$ cat src/rtl/aes_dec_round_ctrl.sv
// -----------------------------------------------------------------------------
// aes_dec_round_ctrl
//
// Iterative sequencer for a single-round AES-128 inverse-cipher datapath.
// A ciphertext block is accepted and whitened with round key NR. The external
// combinational round unit (invShiftRows, invSubBytes, AddRoundKey,
// invMixColumns with final-round bypass) is then applied NR times with round
// keys NR-1 down to 0. The plaintext is returned over a valid/ready handshake.
//
// Optional feature: define AES_DEC_CTRL_KEYSTALL_EN to add an rk_valid input.
// While rk_valid is low in LOAD/ROUND the controller holds all state, so the
// key store may take extra cycles to answer. Without the macro, rk_data is
// taken as valid every cycle.
//
// Ports:
//   clk        rising-edge clock
//   reset      asynchronous, active-high reset
//   in_valid   ciphertext block offered
//   in_ready   controller can accept a block (IDLE, or DONE with out_ready)
//   in_data    ciphertext, byte 0 at [127:120], column-major
//   out_valid  plaintext available (DONE)
//   out_ready  consumer accepts plaintext
//   out_data   plaintext, zero whenever out_valid is low
//   rk_idx     round-key index requested this cycle (0 when not busy)
//   rk_data    round key for rk_idx, same cycle
//   rk_valid   (AES_DEC_CTRL_KEYSTALL_EN only) rk_data is valid this cycle
//   ru_state   state fed to the round unit
//   ru_key     key fed to the round unit (rk_data passed through)
//   ru_final   round-unit final-round select (last round only)
//   ru_result  round-unit output
//   busy       high in LOAD or ROUND
// -----------------------------------------------------------------------------
module aes_dec_round_ctrl #(
    parameter int unsigned NR     = 10,
    parameter int unsigned KIDX_W = 4
) (
    input  logic              clk,
    input  logic              reset,
    input  logic              in_valid,
    output logic              in_ready,
    input  logic [127:0]      in_data,
    output logic              out_valid,
    input  logic              out_ready,
    output logic [127:0]      out_data,
    output logic [KIDX_W-1:0] rk_idx,
    input  logic [127:0]      rk_data,
`ifdef AES_DEC_CTRL_KEYSTALL_EN
    input  logic              rk_valid,
`endif
    output logic [127:0]      ru_state,
    output logic [127:0]      ru_key,
    output logic              ru_final,
    input  logic [127:0]      ru_result,
    output logic              busy
);

    typedef enum logic [1:0] {
        ST_IDLE  = 2'd0,
        ST_LOAD  = 2'd1,
        ST_ROUND = 2'd2,
        ST_DONE  = 2'd3
    } state_e;

    localparam logic [KIDX_W-1:0] KIDX_LAST = KIDX_W'(NR);
    localparam logic [KIDX_W-1:0] KIDX_FIRST_ROUND = KIDX_W'(NR - 1);

    state_e              fsm_q, fsm_d;
    logic [127:0]        state_reg_q, state_reg_d;
    logic [KIDX_W-1:0]   cnt_q, cnt_d;
    logic                key_ok;

`ifdef AES_DEC_CTRL_KEYSTALL_EN
    assign key_ok = rk_valid;
`else
    assign key_ok = 1'b1;
`endif

    // The round unit always sees the working state and the fetched key.
    assign ru_state = state_reg_q;
    assign ru_key   = rk_data;

    // NOTE: every variable this block writes gets a default first, so no path
    // leaves one unassigned and no latch is inferred.
    always_comb begin
        fsm_d       = fsm_q;
        state_reg_d = state_reg_q;
        cnt_d       = cnt_q;
        in_ready    = 1'b0;
        out_valid   = 1'b0;
        out_data    = '0;
        rk_idx      = '0;
        ru_final    = 1'b0;
        busy        = 1'b0;

        unique case (fsm_q)
            ST_IDLE: begin
                in_ready = 1'b1;
                if (in_valid) begin
                    state_reg_d = in_data;
                    fsm_d       = ST_LOAD;
                end
            end

            ST_LOAD: begin
                busy   = 1'b1;
                rk_idx = KIDX_LAST;
                // Initial whitening with the last round key.
                if (key_ok) begin
                    state_reg_d = state_reg_q ^ rk_data;
                    cnt_d       = KIDX_FIRST_ROUND;
                    fsm_d       = ST_ROUND;
                end
            end

            ST_ROUND: begin
                busy     = 1'b1;
                rk_idx   = cnt_q;
                ru_final = (cnt_q == '0);
                if (key_ok) begin
                    state_reg_d = ru_result;
                    // Decrement only while nonzero; cnt never wraps.
                    if (cnt_q != '0) begin
                        cnt_d = cnt_q - 1'b1;
                    end else begin
                        fsm_d = ST_DONE;
                    end
                end
            end

            ST_DONE: begin
                out_valid = 1'b1;
                out_data  = state_reg_q;
                // Handing off the result frees the register the same cycle,
                // so a waiting block can be taken back-to-back.
                if (out_ready) begin
                    in_ready = 1'b1;
                    if (in_valid) begin
                        state_reg_d = in_data;
                        fsm_d       = ST_LOAD;
                    end else begin
                        fsm_d = ST_IDLE;
                    end
                end
            end

            default: begin
                fsm_d = ST_IDLE;
            end
        endcase
    end

    // NOTE: sequential state uses non-blocking assignments so every flop
    // samples its _d value from before the edge, independent of statement order.
    // NOTE: the 128-bit state register is reset as well. It feeds ru_state
    // directly, and a reset mid-block must leave no trace of the discarded data.
    always_ff @(posedge clk or posedge reset) begin
        if (reset) begin
            fsm_q       <= ST_IDLE;
            state_reg_q <= '0;
            cnt_q       <= '0;
        end else begin
            fsm_q       <= fsm_d;
            state_reg_q <= state_reg_d;
            cnt_q       <= cnt_d;
        end
    end

endmodule
$ cat config.mk
export PLATFORM = asap7
export DESIGN_NAME = aes_dec_round_ctrl
export DESIGN_NICKNAME = d
export VERILOG_FILES = /design/src/rtl/aes_dec_round_ctrl.sv
export SDC_FILE = /design/constraint.sdc
export NUM_CORES = 1
export LEC_CHECK = 0
export ABC_AREA = 1
export BUFFER_PORTS_ARGS = -buffer_cell BUFx4_ASAP7_75t_R
export CELL_PAD_IN_SITES_DETAIL_PLACEMENT = 1
export CELL_PAD_IN_SITES_GLOBAL_PLACEMENT = 1
export CORE_AREA = 1 1 26.1 26.3
export CORNER = BC
export DETAILED_ROUTE_END_ITERATION = 16
export DIE_AREA = 0 0 27.1 27.3
export GPL_TIMING_DRIVEN = 0
export PLACE_DENSITY_LB_ADDON = 0.2
export SYNTH_ARGS = -nofsm -noshare
export SYNTH_HDL_FRONTEND = slang
export SYNTH_SLANG_ARGS = --single-unit
$ cat constraint.sdc
# times in ps, capacitances in fF
create_clock -name clk -period 810 [get_ports clk]
set_clock_uncertainty 20 [all_clocks]
set_input_delay 40.5 -clock clk [delete_from_list [all_inputs] [get_ports clk]]
set_output_delay 40.5 -clock clk [all_outputs]
set_load 5 [all_outputs]
Word-level counts from Yosys, hierarchy flattened
Cells that the tools add are included.
{ "word_totals": {"regBits": 134, "in_bits": 388, "out_inout_bits": 392, "wordCells": 36} }
{ "classes": {"add_sub_neg": 1, "eq_ne": 7, "mux": 17, "n_bitwise": 1, "n_reduce_logical": 7} }
{ "ops": {"columns": ["cell", "count"], "rows": [
  ["$pmux 128 s4", 1],
  ["$mux 128", 3],
  ["$xor 128x128->128", 1],
  ["$pmux 4 s2", 2],
  ["$ne 2x2->1 const B", 4],
  ["$pmux 2 s4", 1],
  ["$mux 2", 3],
  ["$mux 1", 5],
  ["$eq 2x2->1 const B", 2],
  ["$logic_not 4->1", 1],
  ["$mux 4", 1],
  ["$reduce_bool 4->1", 1],
  ["$sub 4x1->4 const B", 1],
  ["$reduce_and 3->1", 1],
  ["$eq 2x1->1 const B", 1],
  ["$logic_not 2->1", 1],
  ["$pmux 1 s2", 1],
  ["$reduce_and 2->1", 1],
  ["$reduce_bool 2->1", 1],
  ["$reduce_or 2->1", 1]
]} }

Logic depth before layout (Yosys ltp)
Gate-level depths: netlist of the first run.
{ "logic_depth": {"depth_word": 3, "mapped_depth": 8, "ltp_nobuf": 6} }

Worst setup path before layout of the first run
Ideal clock, no wire load.
{ "synth_path": {"path_kind": "reg-to-output", "startpoint": "register fsm_q[1]", "endpoint": "output port rk_idx[2]", "arrival_ps": 175.4, "required_time_ps": 749.5, "setup_slack_ps": 574.1, "path_stages_with_launch": 5, "n_path_buf": 2, "cell_sequence": "DFFASRHQNx1 -> INVx1 -> BUFx2 -> BUFx2 -> AND3x1"} }
{ "synth_between": {"elab_chain_len": 2, "elab_cells_between_ends": 3, "cone_classes": "2 x eq/ne; 1 x mux"} }
{ "synth_lines": {"columns": ["element", "line", "text"], "rows": [
  ["start, declared", "67", "state_e fsm_q, fsm_d;"],
  ["start signal, assigned", "162", "fsm_q <= fsm_d;"],
  ["$eq 2x2->1 / $eq 2x1->1 (equally long branches)", "95", "unique case (fsm_q)"],
  ["$pmux 4 s2 (*)", "95", null],
  ["end, declared", "45", "output logic [KIDX_W-1:0] rk_idx,"]
]} }
Every way passes the cells marked *; elsewhere a longest branch is shown, timed or not.

Final worst setup path of the first run
{ "layout_path": {"startpoint": "register fsm_q[0]", "endpoint": "output port out_data[10]"} }
{ "layout_between": {"elab_chain_len": 2} }
{ "layout_lines": {"columns": ["element", "line", "text"], "rows": [
  ["$eq 2x2->1", "95", null],
  ["$mux 128", "95", null],
  ["end, declared", "44", "output logic [127:0] out_data,"]
]} }
No other way between the ends.

==> flow_summary.json, run 1 <==
{
  "status": "completed",
  "final_min_period_over_clock_period": 0.4139,
  "clk_sink_count": 134,
  "grt_pass1_vias": 21840,
  "ir_worst_vdd_mv": 3.194,
  "number_of_buffers_on_the_longest_clock_path": 2,
  "overflow": 0,
  "synthesis.yosys.warnings": 1,
  "ff_latch_area_um2": 50.80,
  "post_route_cells_drive_above_1_share": 0.5118,
  "cts.reportedPaths.clkPinSlew_ps": 10,
  "place.gp.congestion": 0.6012,
  "drtIter0Drc": 158,
  "crit_slowest_cell": "DFFASRHQNx1_ASAP7_75t_R",
  "crit_buf_inv": 5,
  "post_synth_num_cell_types": 19,
  "finalHoldViolCount": 0,
  "post-route-drc-count": 0,
  "firstDrtPassIters": 4,
  "postCtsSetupRepairBufs": 0,
  "fp.coreArea_um2": 629.2,
  "dominantRegCellSynth": "DFFASRHQNx1_ASAP7_75t_R",
  "floorplan.rows": 93,
  "max_cap_viol_count": 0,
  "ant_nets": 0,
  "finalWirelength_um": 8811,
  "initial_utilization": 0.3417,
  "final_critical_path_setup_slack_ps": 474.7,
  "p_leak_nw": 198.4,
  "ctsResizeCount": 0,
  "critPathKind": "reg -> out",
  "io_buffer_count": 779,
  "synth_area_um2": 215.0,
  "pre_cts_slack_ps": 536.8,
  "switching_part_of_the_total_power": 0.5021,
  "finalHoldWorstSlack_ps": 6.304,
  "synth_seq_area_share": 0.2363,
  "tightest_slew_ps": 129.1,
  "largest_fanout_of_any_net_on_the_critical_path": 10,
  "antenna_cells_inserted": 0,
  "groute.usage.overall": 0.1425,
  "async_flop_share": 1.000,
  "syn_avg_cell_area_um2": 0.1172,
  "layout.filler_cells": 4934,
  "clock_tree_from_tritoncts": "built",
  "slew_headroom": 0.5964,
  "grt_pass1_wl_um": 12770,
  "cts-buffers-inserted": 17,
  "max_stage_delay_ps": 38,
  "critical_path.top_delay_family": "buffers and inverters",
  "period_needed_ps": 335.3,
  "start_kind": "register",
  "share_clk_of_total_power": 0.084,
  "footprint_of_the_multi_input_gates_um2": 128.7,
  "crit_chain": "BUFx2, INVx2, NAND2x1, BUFx2, BUFx2, NOR2x1, BUFx4",
  "hpwl_um": 6951,
  "seq_power_share": 0.142,
  "routed_wire_length_per_instance_um": 2.559,
  "setup-tns-final_ps": 0,
  "layout.cell_area.non_filler_um2": 348.8,
  "maxClockFrequency_ghz": 2.983,
  "layout-area-overhead-vs-synth_pct": 62.22,
  "ctsRootBufferMaster": "BUFx8_ASAP7_75t_R",
  "power_density_cells_nw_per_um2": 12710,
  "arrival_ps": 275,
  "p_switching_w": 0.002226,
  "register_bit_total_from_synthesis": 134,
  "postPlaceCellArea_um2": 306.7,
  "critPathCaptureType": "primary output",
  "chipWidth_um": 27.10,
  "pwr-share-comb": 0.774,
  "drv_slew": 0,
  "floorplan.die_area_um2": 739.8,
  "report.final.setup_viol": 0,
  "cts_hold_buffers": 465,
  "min_path_type": "in -> reg",
  "design.portCount": 780,
  "worstPathRequired_ps": 750,
  "internal_power_w": 0.002207,
  "detail_route.vias_per_cell": 6.246,
  "grt_setup_unrepaired": "false",
  "vias": 21510,
  "clock_latency_ps": 61,
  "nets": 3632,
  "die_y_um": 27.30,
  "critical-path-top-cell-by-count": "BUFx2_ASAP7_75t_R",
  "cts-htree-levels": 4,
  "syn_inst": 1835,
  "power_w": 0.004434,
  "grt_start_max_net_pins": 49
}
==> sequential cells by signal (all words and copies together) (netlist names) <==
signal,cells
ru_state,128
cnt_q,4
fsm_q,2
==> cells in the final DEF, fill, tap and decap left out, types with 19 or more instances in the layout <==
cell type / Yosys / routed
AOI21x1_ASAP7_75t_R: 134 / 134
BUFx16f_ASAP7_75t_R: 0 / 19
BUFx2_ASAP7_75t_R: 222 / 701
BUFx3_ASAP7_75t_R: 21 / 21
BUFx4_ASAP7_75t_R: 0 / 779
DFFASRHQNx1_ASAP7_75t_R: 134 / 134
INVx1_ASAP7_75t_R: 398 / 397
NAND3x1_ASAP7_75t_R: 131 / 131
NOR2x1_ASAP7_75t_R: 391 / 391
NOR3x1_ASAP7_75t_R: 128 / 128
OAI21x1_ASAP7_75t_R: 132 / 132
TIEHIx1_ASAP7_75t_R: 1 / 134
XOR2x2_ASAP7_75t_R: 129 / 129
==> worst min-delay path: stages <==
cell and delay (ps):
BUFx4_ASAP7_75t_R 16, NAND3x1_ASAP7_75t_R 12, OAI21x1_ASAP7_75t_R 6, BUFx2_ASAP7_75t_R 13, INVx1_ASAP7_75t_R 6, AOI21x1_ASAP7_75t_R 7
==> power groups by stage <==
| stage | sequential (W) | clock [W] | combinational [W] |
|---|---|---|---|
| 6_report | 0.000630 | 0.000373 | 0.00343 |
| 3_5_place_dp | 0.000632 | 0 | 0.00301 |
| 5_1_grt | 0.000640 | 0.000386 | 0.00356 |
| 3_3_place_gp | 0.000634 | 0 | 0.00298 |
| 4_1_cts | 0.000630 | 0.000378 | 0.00343 |
| 2_1_floorplan | 0.000619 | 0 | 0.00223 |
==> worst paths after layout <==
path	from	endpoint	slack, ps	cells after the start
max in group asynchronous	reset	ru_state[29]$_DFFE_PP0P_	690	6
max	fsm_q[0]$_DFFE_PP0P_	out_data[10]	475	7
max reg2reg	fsm_q[0]$_DFFE_PP0P_	ru_state[120]$_DFFE_PP0P_	538	10
min in group asynchronous	reset	ru_state[102]$_DFFE_PP0P_	8	5
min	ru_result[80]	ru_state[80]$_DFFE_PP0P_	6	6
min reg2reg	cnt_q[3]$_DFFE_PP0P_	fsm_q[0]$_DFFE_PP0P_	29	2
==> per-layer routing <==
layer,GRT usage,wire length [um]
M6,0,0
M7,0,0
M5,0.05272,607
M4,0.06673,1047
M3,0.2922,4183
M2,0.2851,2973
==> per-stage QoR <==
step           instances    util
2_1_floorplan       1968       -
5_1_grt             3443  0.5544
6_report            3443  0.5544
4_1_cts             3433  0.5532
3_5_place_dp        2936  0.4876
3_3_place_gp        2933  0.4860
==> Yosys cell counts, types with 2 or more instances <==
| cell | n | area, um2 |
|---|---|---|
| BUFx3_ASAP7_75t_R | 21 | 1.837 |
| XOR2x2_ASAP7_75t_R | 129 | 20.69 |
| NOR3x1_ASAP7_75t_R | 128 | 20.53 |
| AO21x1_ASAP7_75t_R | 2 | 0.1750 |
| AOI21x1_ASAP7_75t_R | 134 | 15.63 |
| NAND3x1_ASAP7_75t_R | 131 | 21.01 |
| DFFASRHQNx1_ASAP7_75t_R | 134 | 50.80 |
| NOR2x1_ASAP7_75t_R | 391 | 34.20 |
| BUFx2_ASAP7_75t_R | 222 | 16.18 |
| NAND2x1_ASAP7_75t_R | 6 | 0.5249 |
| OAI21x1_ASAP7_75t_R | 132 | 15.40 |
| INVx1_ASAP7_75t_R | 398 | 17.41 |
==> layout make-up <==
type	instances	share of cell area
clock buffers	28	0.02023
repair buffers	1257	0.3300
plain buffers	243	0.05167
flip-flops and latches	134	0.1456
multi-input cells	1058	0.3689
inverters	399	0.05016
well taps	186	0.01555
tie cells	134	0.01680
clock inverters	4	0.001003
==> logic make-up (layout without fill, tap and decap cells) <==
| logic type | Yosys count | after routing | synth area share |
|---|---|---|---|
| XOR/XNOR | 130 | 130 | 0.09697 |
| buffers and inverters | 642 | 1931 | 0.1651 |
| flip-flops | 134 | 134 | 0.2363 |
| AND/OR/NAND/NOR | 659 | 659 | 0.3559 |
| other | 1 | 134 | 0.0002034 |
| AO/OA/AOI/OAI | 269 | 269 | 0.1456 |
No activity file was read; power rests on OpenSTA's default activity.
==> run 2, diff against run 1 <==
- CORE_AREA: 1 1 26.1 26.3 -> default
- CORE_MARGIN: default -> 1
- CORE_UTILIZATION: default -> 36
- DIE_AREA: 0 0 27.1 27.3 -> default
- clock period: 810 -> 320 ps (I/O delays scaled with it)
==> run 2 against run 1 <==
Compared with the run above: setup slack got worse by 470 ps; register-to-register slack got worse by 510 ps; cell count rose by 14%; critical endpoint is now out_data[45]; final area rose by 10%; first-iteration DRC count rose by 110%; clock power rose to 2.6 times the previous value; hold slack got worse by 5.3 ps; critical path depth did not move; combinational power rose to 2.8 times the previous value; total power rose to 2.8 times the previous value; sequential share of layout area fell by 1.3 points; non-clock buffer count rose by 481; largest cell class unchanged.
==> flow_summary.json, run 2 (same netlist as run 1, synthesis figures left out) <==
{
  "worstPathRequired_ps": 284,
  "grt_start_max_net_pins": 51,
  "ir_worst_vdd_mv": 7.849,
  "floorplan.die_area_um2": 699.0,
  "vias": 26100,
  "start_kind": "register",
  "critPathCaptureType": "primary output",
  "floorplan.rows": 90,
  "clock_latency_ps": 62,
  "arrival_ps": 279,
  "clock_tree_from_tritoncts": "built",
  "cts.reportedPaths.clkPinSlew_ps": 10,
  "cts-htree-levels": 4,
  "largest_register_ffs": 128,
  "max_cap_viol_count": 0,
  "final_min_period_over_clock_period": 0.9847,
  "post-route-drc-count": 0,
  "power_density_cells_nw_per_um2": 32050,
  "drtIter0Drc": 329,
  "finalWirelength_um": 11930,
  "grt_pass1_vias": 23130,
  "place.gp.congestion": 0.6088,
  "cts-buffers-inserted": 17,
  "switching_part_of_the_total_power": 0.5057,
  "ctsResizeCount": 0,
  "report.final.setup_viol": 0,
  "final_core_utilization": 0.6468,
  "internal_power_w": 0.006078,
  "mostFrequentLayoutCell": "BUFx2_ASAP7_75t_R",
  "antenna_cells_inserted": 0,
  "pwr-share-comb": 0.786,
  "overflow": 0,
  "largest_fanout_of_any_net_on_the_critical_path": 10,
  "p_switching_w": 0.006217,
  "min_path_type": "in -> reg",
  "post_route_cells_drive_above_1_share": 0.5746,
  "layout.filler_cells": 5101,
  "tightest_slew_ps": 157.3,
  "finalHoldViolCount": 0,
  "clk_sink_count": 134,
  "grt_setup_unrepaired": "true",
  "design.portCount": 780,
  "drv_slew": 0,
  "routed_wire_length_per_instance_um": 3.045,
  "die_y_um": 26.44,
  "layout-area-overhead-vs-synth_pct": 78.43,
  "reg2reg_slack_ps": 31,
  "nets": 4113,
  "number_of_buffers_on_the_longest_clock_path": 2,
  "grt_pass1_wl_um": 14170,
  "maxClockFrequency_ghz": 3.174,
  "io_buffer_count": 779,
  "slew_headroom": 0.5085,
  "period_needed_ps": 315.1,
  "seq_power_share": 0.134,
  "share_clk_of_total_power": 0.080,
  "detail_route.vias_per_cell": 6.661,
  "p_leak_nw": 220.0,
  "ctsRootBufferMaster": "BUFx8_ASAP7_75t_R",
  "status": "completed",
  "ant_nets": 0,
  "initial_utilization": 0.3625,
  "finalHoldWorstSlack_ps": 0.9821,
  "groute.usage.overall": 0.1669,
  "chipWidth_um": 26.44,
  "mostFrequentLayoutCells": "1181 x BUFx2_ASAP7_75t_R, 779 x BUFx4_ASAP7_75t_R, 397 x INVx1_ASAP7_75t_R",
  "firstDrtPassIters": 4,
  "critPathKind": "reg -> out",
  "hpwl_um": 6902,
  "fp.coreArea_um2": 593.1
}
==> run 2: power groups by stage <==
| stage | Combinational, W | Sequential [W] | Clock, W |
|---|---|---|---|
| global placement | 0.00753 | 0.00161 | 0 |
| floorplan | 0.00564 | 0.00157 | 0 |
| detailed placement | 0.00760 | 0.00160 | 0 |
| global route | 0.00990 | 0.00166 | 0.00101 |
| finish | 0.00967 | 0.00164 | 0.000981 |
| CTS | 0.00883 | 0.00160 | 0.000982 |
==> run 2: worst max-delay path, cell delays in order (launching register included) <==
cell	delay, ps
DFFASRHQNx1_ASAP7_75t_R	38
BUFx2_ASAP7_75t_R	24
INVx2_ASAP7_75t_R	15
NAND2x1_ASAP7_75t_R	18
BUFx2_ASAP7_75t_R	34
BUFx2_ASAP7_75t_R	38
NOR2x1_ASAP7_75t_R	13
BUFx4_ASAP7_75t_R	25
==> run 2: timing repair <==
action                                  CTS  global route
endpoints found under the hold margin   166           128
hold buffers                            593           364
setup buffers                             0             0
endpoints found under the setup margin    0            15
==> run 2: routing by layer <==
metal	wire length (um)	global-route usage	up-vias
M1	-	-	9048
M2	3524	0.3151	14070
M3	6063	0.3543	2362
M4	1588	0.08790	615
M5	751	0.05716	6
M6	0	0	2
M7	2	0	-
==> run 2: path summary, 6_finish.rpt <==
kind,end,start,cells past startpoint
setup / recovery,out_data[45],fsm_q[0]$_DFFE_PP0P_,7
hold / removal,ru_state[86]$_DFFE_PP0P_,rk_data[86],7
setup reg to reg,ru_state[107]$_DFFE_PP0P_,fsm_q[0]$_DFFE_PP0P_,10
hold reg to reg,fsm_q[0]$_DFFE_PP0P_,cnt_q[3]$_DFFE_PP0P_,2
max in group asynchronous,ru_state[67]$_DFFE_PP0P_,reset,7
min in group asynchronous,ru_state[98]$_DFFE_PP0P_,reset,7
==> run 2: final cells by class <==
cell class	count	area (um2)	share of cell area
Timing Repair Buffer	1738	149.9	0.3908
Multi-Input combinational cell	1058	128.7	0.3354
Sequential cell	134	50.80	0.1324
Buffer	243	18.02	0.04697
Inverter	399	17.50	0.04560
Clock buffer	28	7.319	0.01908
Tie cell	134	5.861	0.01528
Tap cell	180	5.249	0.01368
Clock inverter	4	0.3062	0.0007981
==> run 2: through the flow <==
| stage | std cells | instance area [um2] | setup WS (ps) | TNS, ps | power [W] |
|---|---|---|---|---|---|
| after detailed placement | 2929 | 306.3 | 75.28 | 0 | 0.009203 |
| final | 3918 | 383.6 | 4.894 | 0 | 0.01230 |
| after CTS | 3554 | 357.1 | 8.351 | 0 | 0.01141 |
| after global placement | 2927 | 305.6 | -108.3 | -12337 | 0.009139 |
| after floorplan | 1968 | 220.8 | 34.25 | 0 | 0.007209 |
| after global routing | 3918 | 383.6 | -2.207 | -5.075 | 0.01256 |
==> run 3, diff against run 2 <==
- BUFFER_PORTS_ARGS: -buffer_cell BUFx4_ASAP7_75t_R -> default
- CORE_AREA: default -> 1 1 25.7 25.9
- CORE_MARGIN: 1 -> default
- CORE_UTILIZATION: 36 -> default
- DIE_AREA: default -> 0 0 26.7 26.9
- DONT_BUFFER_PORTS: default -> 1
==> run 3 against run 2 <==
Compared with the run above: the flow now finishes with violations (hold timing); sequential share of layout area grew 3.4 points; flip-flop and latch count is the same; total power shrank 5.3%; final area shrank 20%; critical endpoint is now out_data[1].
==> flow_summary.json, run 3 (same netlist as run 1, synthesis figures left out) <==
{
  "status": "finished with violations",
  "failed_checks": "hold timing",
  "nets": 3347,
  "layout.filler_cells": 4583,
  "finalHoldViolCount": 65,
  "ctsRootBufferMaster": "BUFx8_ASAP7_75t_R",
  "post-route-drc-count": 0,
  "design.portCount": 780,
  "tightest_slew_ps": 206.8,
  "layout-area-overhead-vs-synth_pct": 41.96,
  "critPathKind": "reg -> out",
  "firstDrtPassIters": 4,
  "final_min_period_over_clock_period": 0.9507,
  "mostFrequentLayoutCell": "BUFx2_ASAP7_75t_R",
  "clock_tree_from_tritoncts": "built",
  "power_density_cells_nw_per_um2": 38130,
  "grt_setup_unrepaired": "true",
  "detail_route.vias_per_cell": 6.574,
  "final_core_utilization": 0.5045,
  "routed-wl-m3_um": 4225,
  "postCtsSetupRepairBufs": 0,
  "die_y_um": 26.90,
  "largest_register_ffs": 128,
  "clock_latency_ps": 62,
  "cts.reportedPaths.clkPinSlew_ps": 11,
  "detailroute.wirelength.m4_um": 1210,
  "ir_worst_vdd_mv": 9.593,
  "period_needed_ps": 304.2,
  "groute.usage.overall": 0.1290,
  "routed_wire_length_per_instance_um": 2.778,
  "vias": 20740,
  "cts-buffers-inserted": 17,
  "hpwl_um": 6120,
  "layout.cell_area.non_filler_um2": 305.2,
  "start_kind": "register",
  "grt_start_max_net_pins": 53,
  "clk_sink_count": 134,
  "arrival_ps": 268,
  "overflow": 0,
  "number_of_buffers_on_the_longest_clock_path": 2,
  "drtIter0Drc": 217,
  "cts-htree-levels": 4,
  "report.final.setup_viol": 0,
  "slew_headroom": 0.3537,
  "place.gp.congestion": 0.6270,
  "maxClockFrequency_ghz": 3.287,
  "ant_nets": 0,
  "floorplan.rows": 91,
  "largest_fanout_of_any_net_on_the_critical_path": 10,
  "p_leak_nw": 160.8,
  "worstPathRequired_ps": 284,
  "grt_pass1_wl_um": 11120,
  "chipWidth_um": 26.70,
  "io_buffer_count": 0,
  "floorplan.die_area_um2": 718.2,
  "grt_pass1_vias": 17890,
  "post_route_cells_drive_above_1_share": 0.4650,
  "drv_slew": 0,
  "antenna_cells_inserted": 0,
  "mostFrequentLayoutCells": "1194 x BUFx2_ASAP7_75t_R, 397 x INVx1_ASAP7_75t_R, 391 x NOR2x1_ASAP7_75t_R",
  "setup-tns-final_ps": 0,
  "fp.coreArea_um2": 605.0,
  "max_cap_viol_count": 0,
  "initial_utilization": 0.3554,
  "postPlaceCellArea_um2": 227.1,
  "finalWirelength_um": 8763,
  "min_path_type": "in -> reg",
  "finalHoldWorstSlack_ps": -28.89,
  "wire_length_the_detailed_router_placed_on_m2_um": 2709,
  "critPathCaptureType": "primary output"
}
## run 3: cell count changes in the layout (fill, tap and decap cells not counted), sizes merged
cell / before / now
BUF: 2009 / 1243
## run 3: repair_timing
action | in CTS | in global routing
hold buffers | 441 | 528
resized for setup | 0 | 1
hold endpoints to repair | 264 | 128
endpoints found under the setup margin | 0 | 8
## run 3: where the power goes
group,total [W],internal (W),switching (W)
clock,0.000957,0.000633,0.000325
combinational,0.00907,0.00390,0.00517
sequential,0.00161,0.00121,0.000401
total,0.0116,0.00574,0.00590
## run 3: cell type report
cell class	count	area [um2]	area share
clock buffers	28	7.115	0.02331
clock inverters	4	0.3353	0.001099
inverters	399	17.50	0.05732
tie cells	134	5.861	0.01920
multi-input cells	1058	128.7	0.4216
flip-flops and latches	134	50.80	0.1664
plain buffers	243	18.04	0.05909
repair buffers	972	71.60	0.2346
well taps	182	5.307	0.01739
## run 3: per-layer routing
metal | part of all wire | global-route usage | vias up
M1 | - | - | 7516
M2 | 0.31 | 0.2472 | 11100
M3 | 0.48 | 0.2521 | 1571
M4 | 0.14 | 0.07897 | 539
M5 | 0.069 | 0.05703 | 9
M6 | 0.0010 | 0.0007884 | 2
M7 | 0 | 0 | -
## run 3: worst paths after layout
kind / slack (ps) / depth (start not counted) / startpoint / end
worst max register to register: 16 / 12 / fsm_q[0]$_DFFE_PP0P_ / ru_state[127]$_DFFE_PP0P_
worst min register to register: 35 / 2 / cnt_q[1]$_DFFE_PP0P_ / cnt_q[1]$_DFFE_PP0P_
worst min-delay path: -29 / 5 / rk_data[50] / ru_state[50]$_DFFE_PP0P_
worst max-delay path: 16 / 6 / fsm_q[0]$_DFFE_PP0P_ / out_data[1]
max in group asynchronous: 143 / 6 / reset / ru_state[40]$_DFFE_PP0P_
min in group asynchronous: 23 / 5 / reset / ru_state[104]$_DFFE_PP0P_
## run 3: critical path, stage by stage (launching register included)
cell and delay, ps:
DFFASRHQNx1_ASAP7_75t_R 38, BUFx2_ASAP7_75t_R 24, INVx2_ASAP7_75t_R 15, NAND2x1_ASAP7_75t_R 18, BUFx2_ASAP7_75t_R 34, BUFx2_ASAP7_75t_R 38, NOR2x1_ASAP7_75t_R 32
## run 3: per-stage QoR
step / power [W] / cells / setup slack (ps) / hold slack, ps
3_5_place_dp: 0.008011 / 2153 / 75.05 / 4.438
2_1_floorplan: 0.007209 / 1968 / 34.25 / 3.247
6_report: 0.01164 / 3154 / 15.78 / -28.89
5_1_grt: 0.01203 / 3154 / -0.5565 / -31.80
3_3_place_gp: 0.007975 / 2150 / -93.04 / 5.652
4_1_cts: 0.01004 / 2626 / 3.804 / -56.06
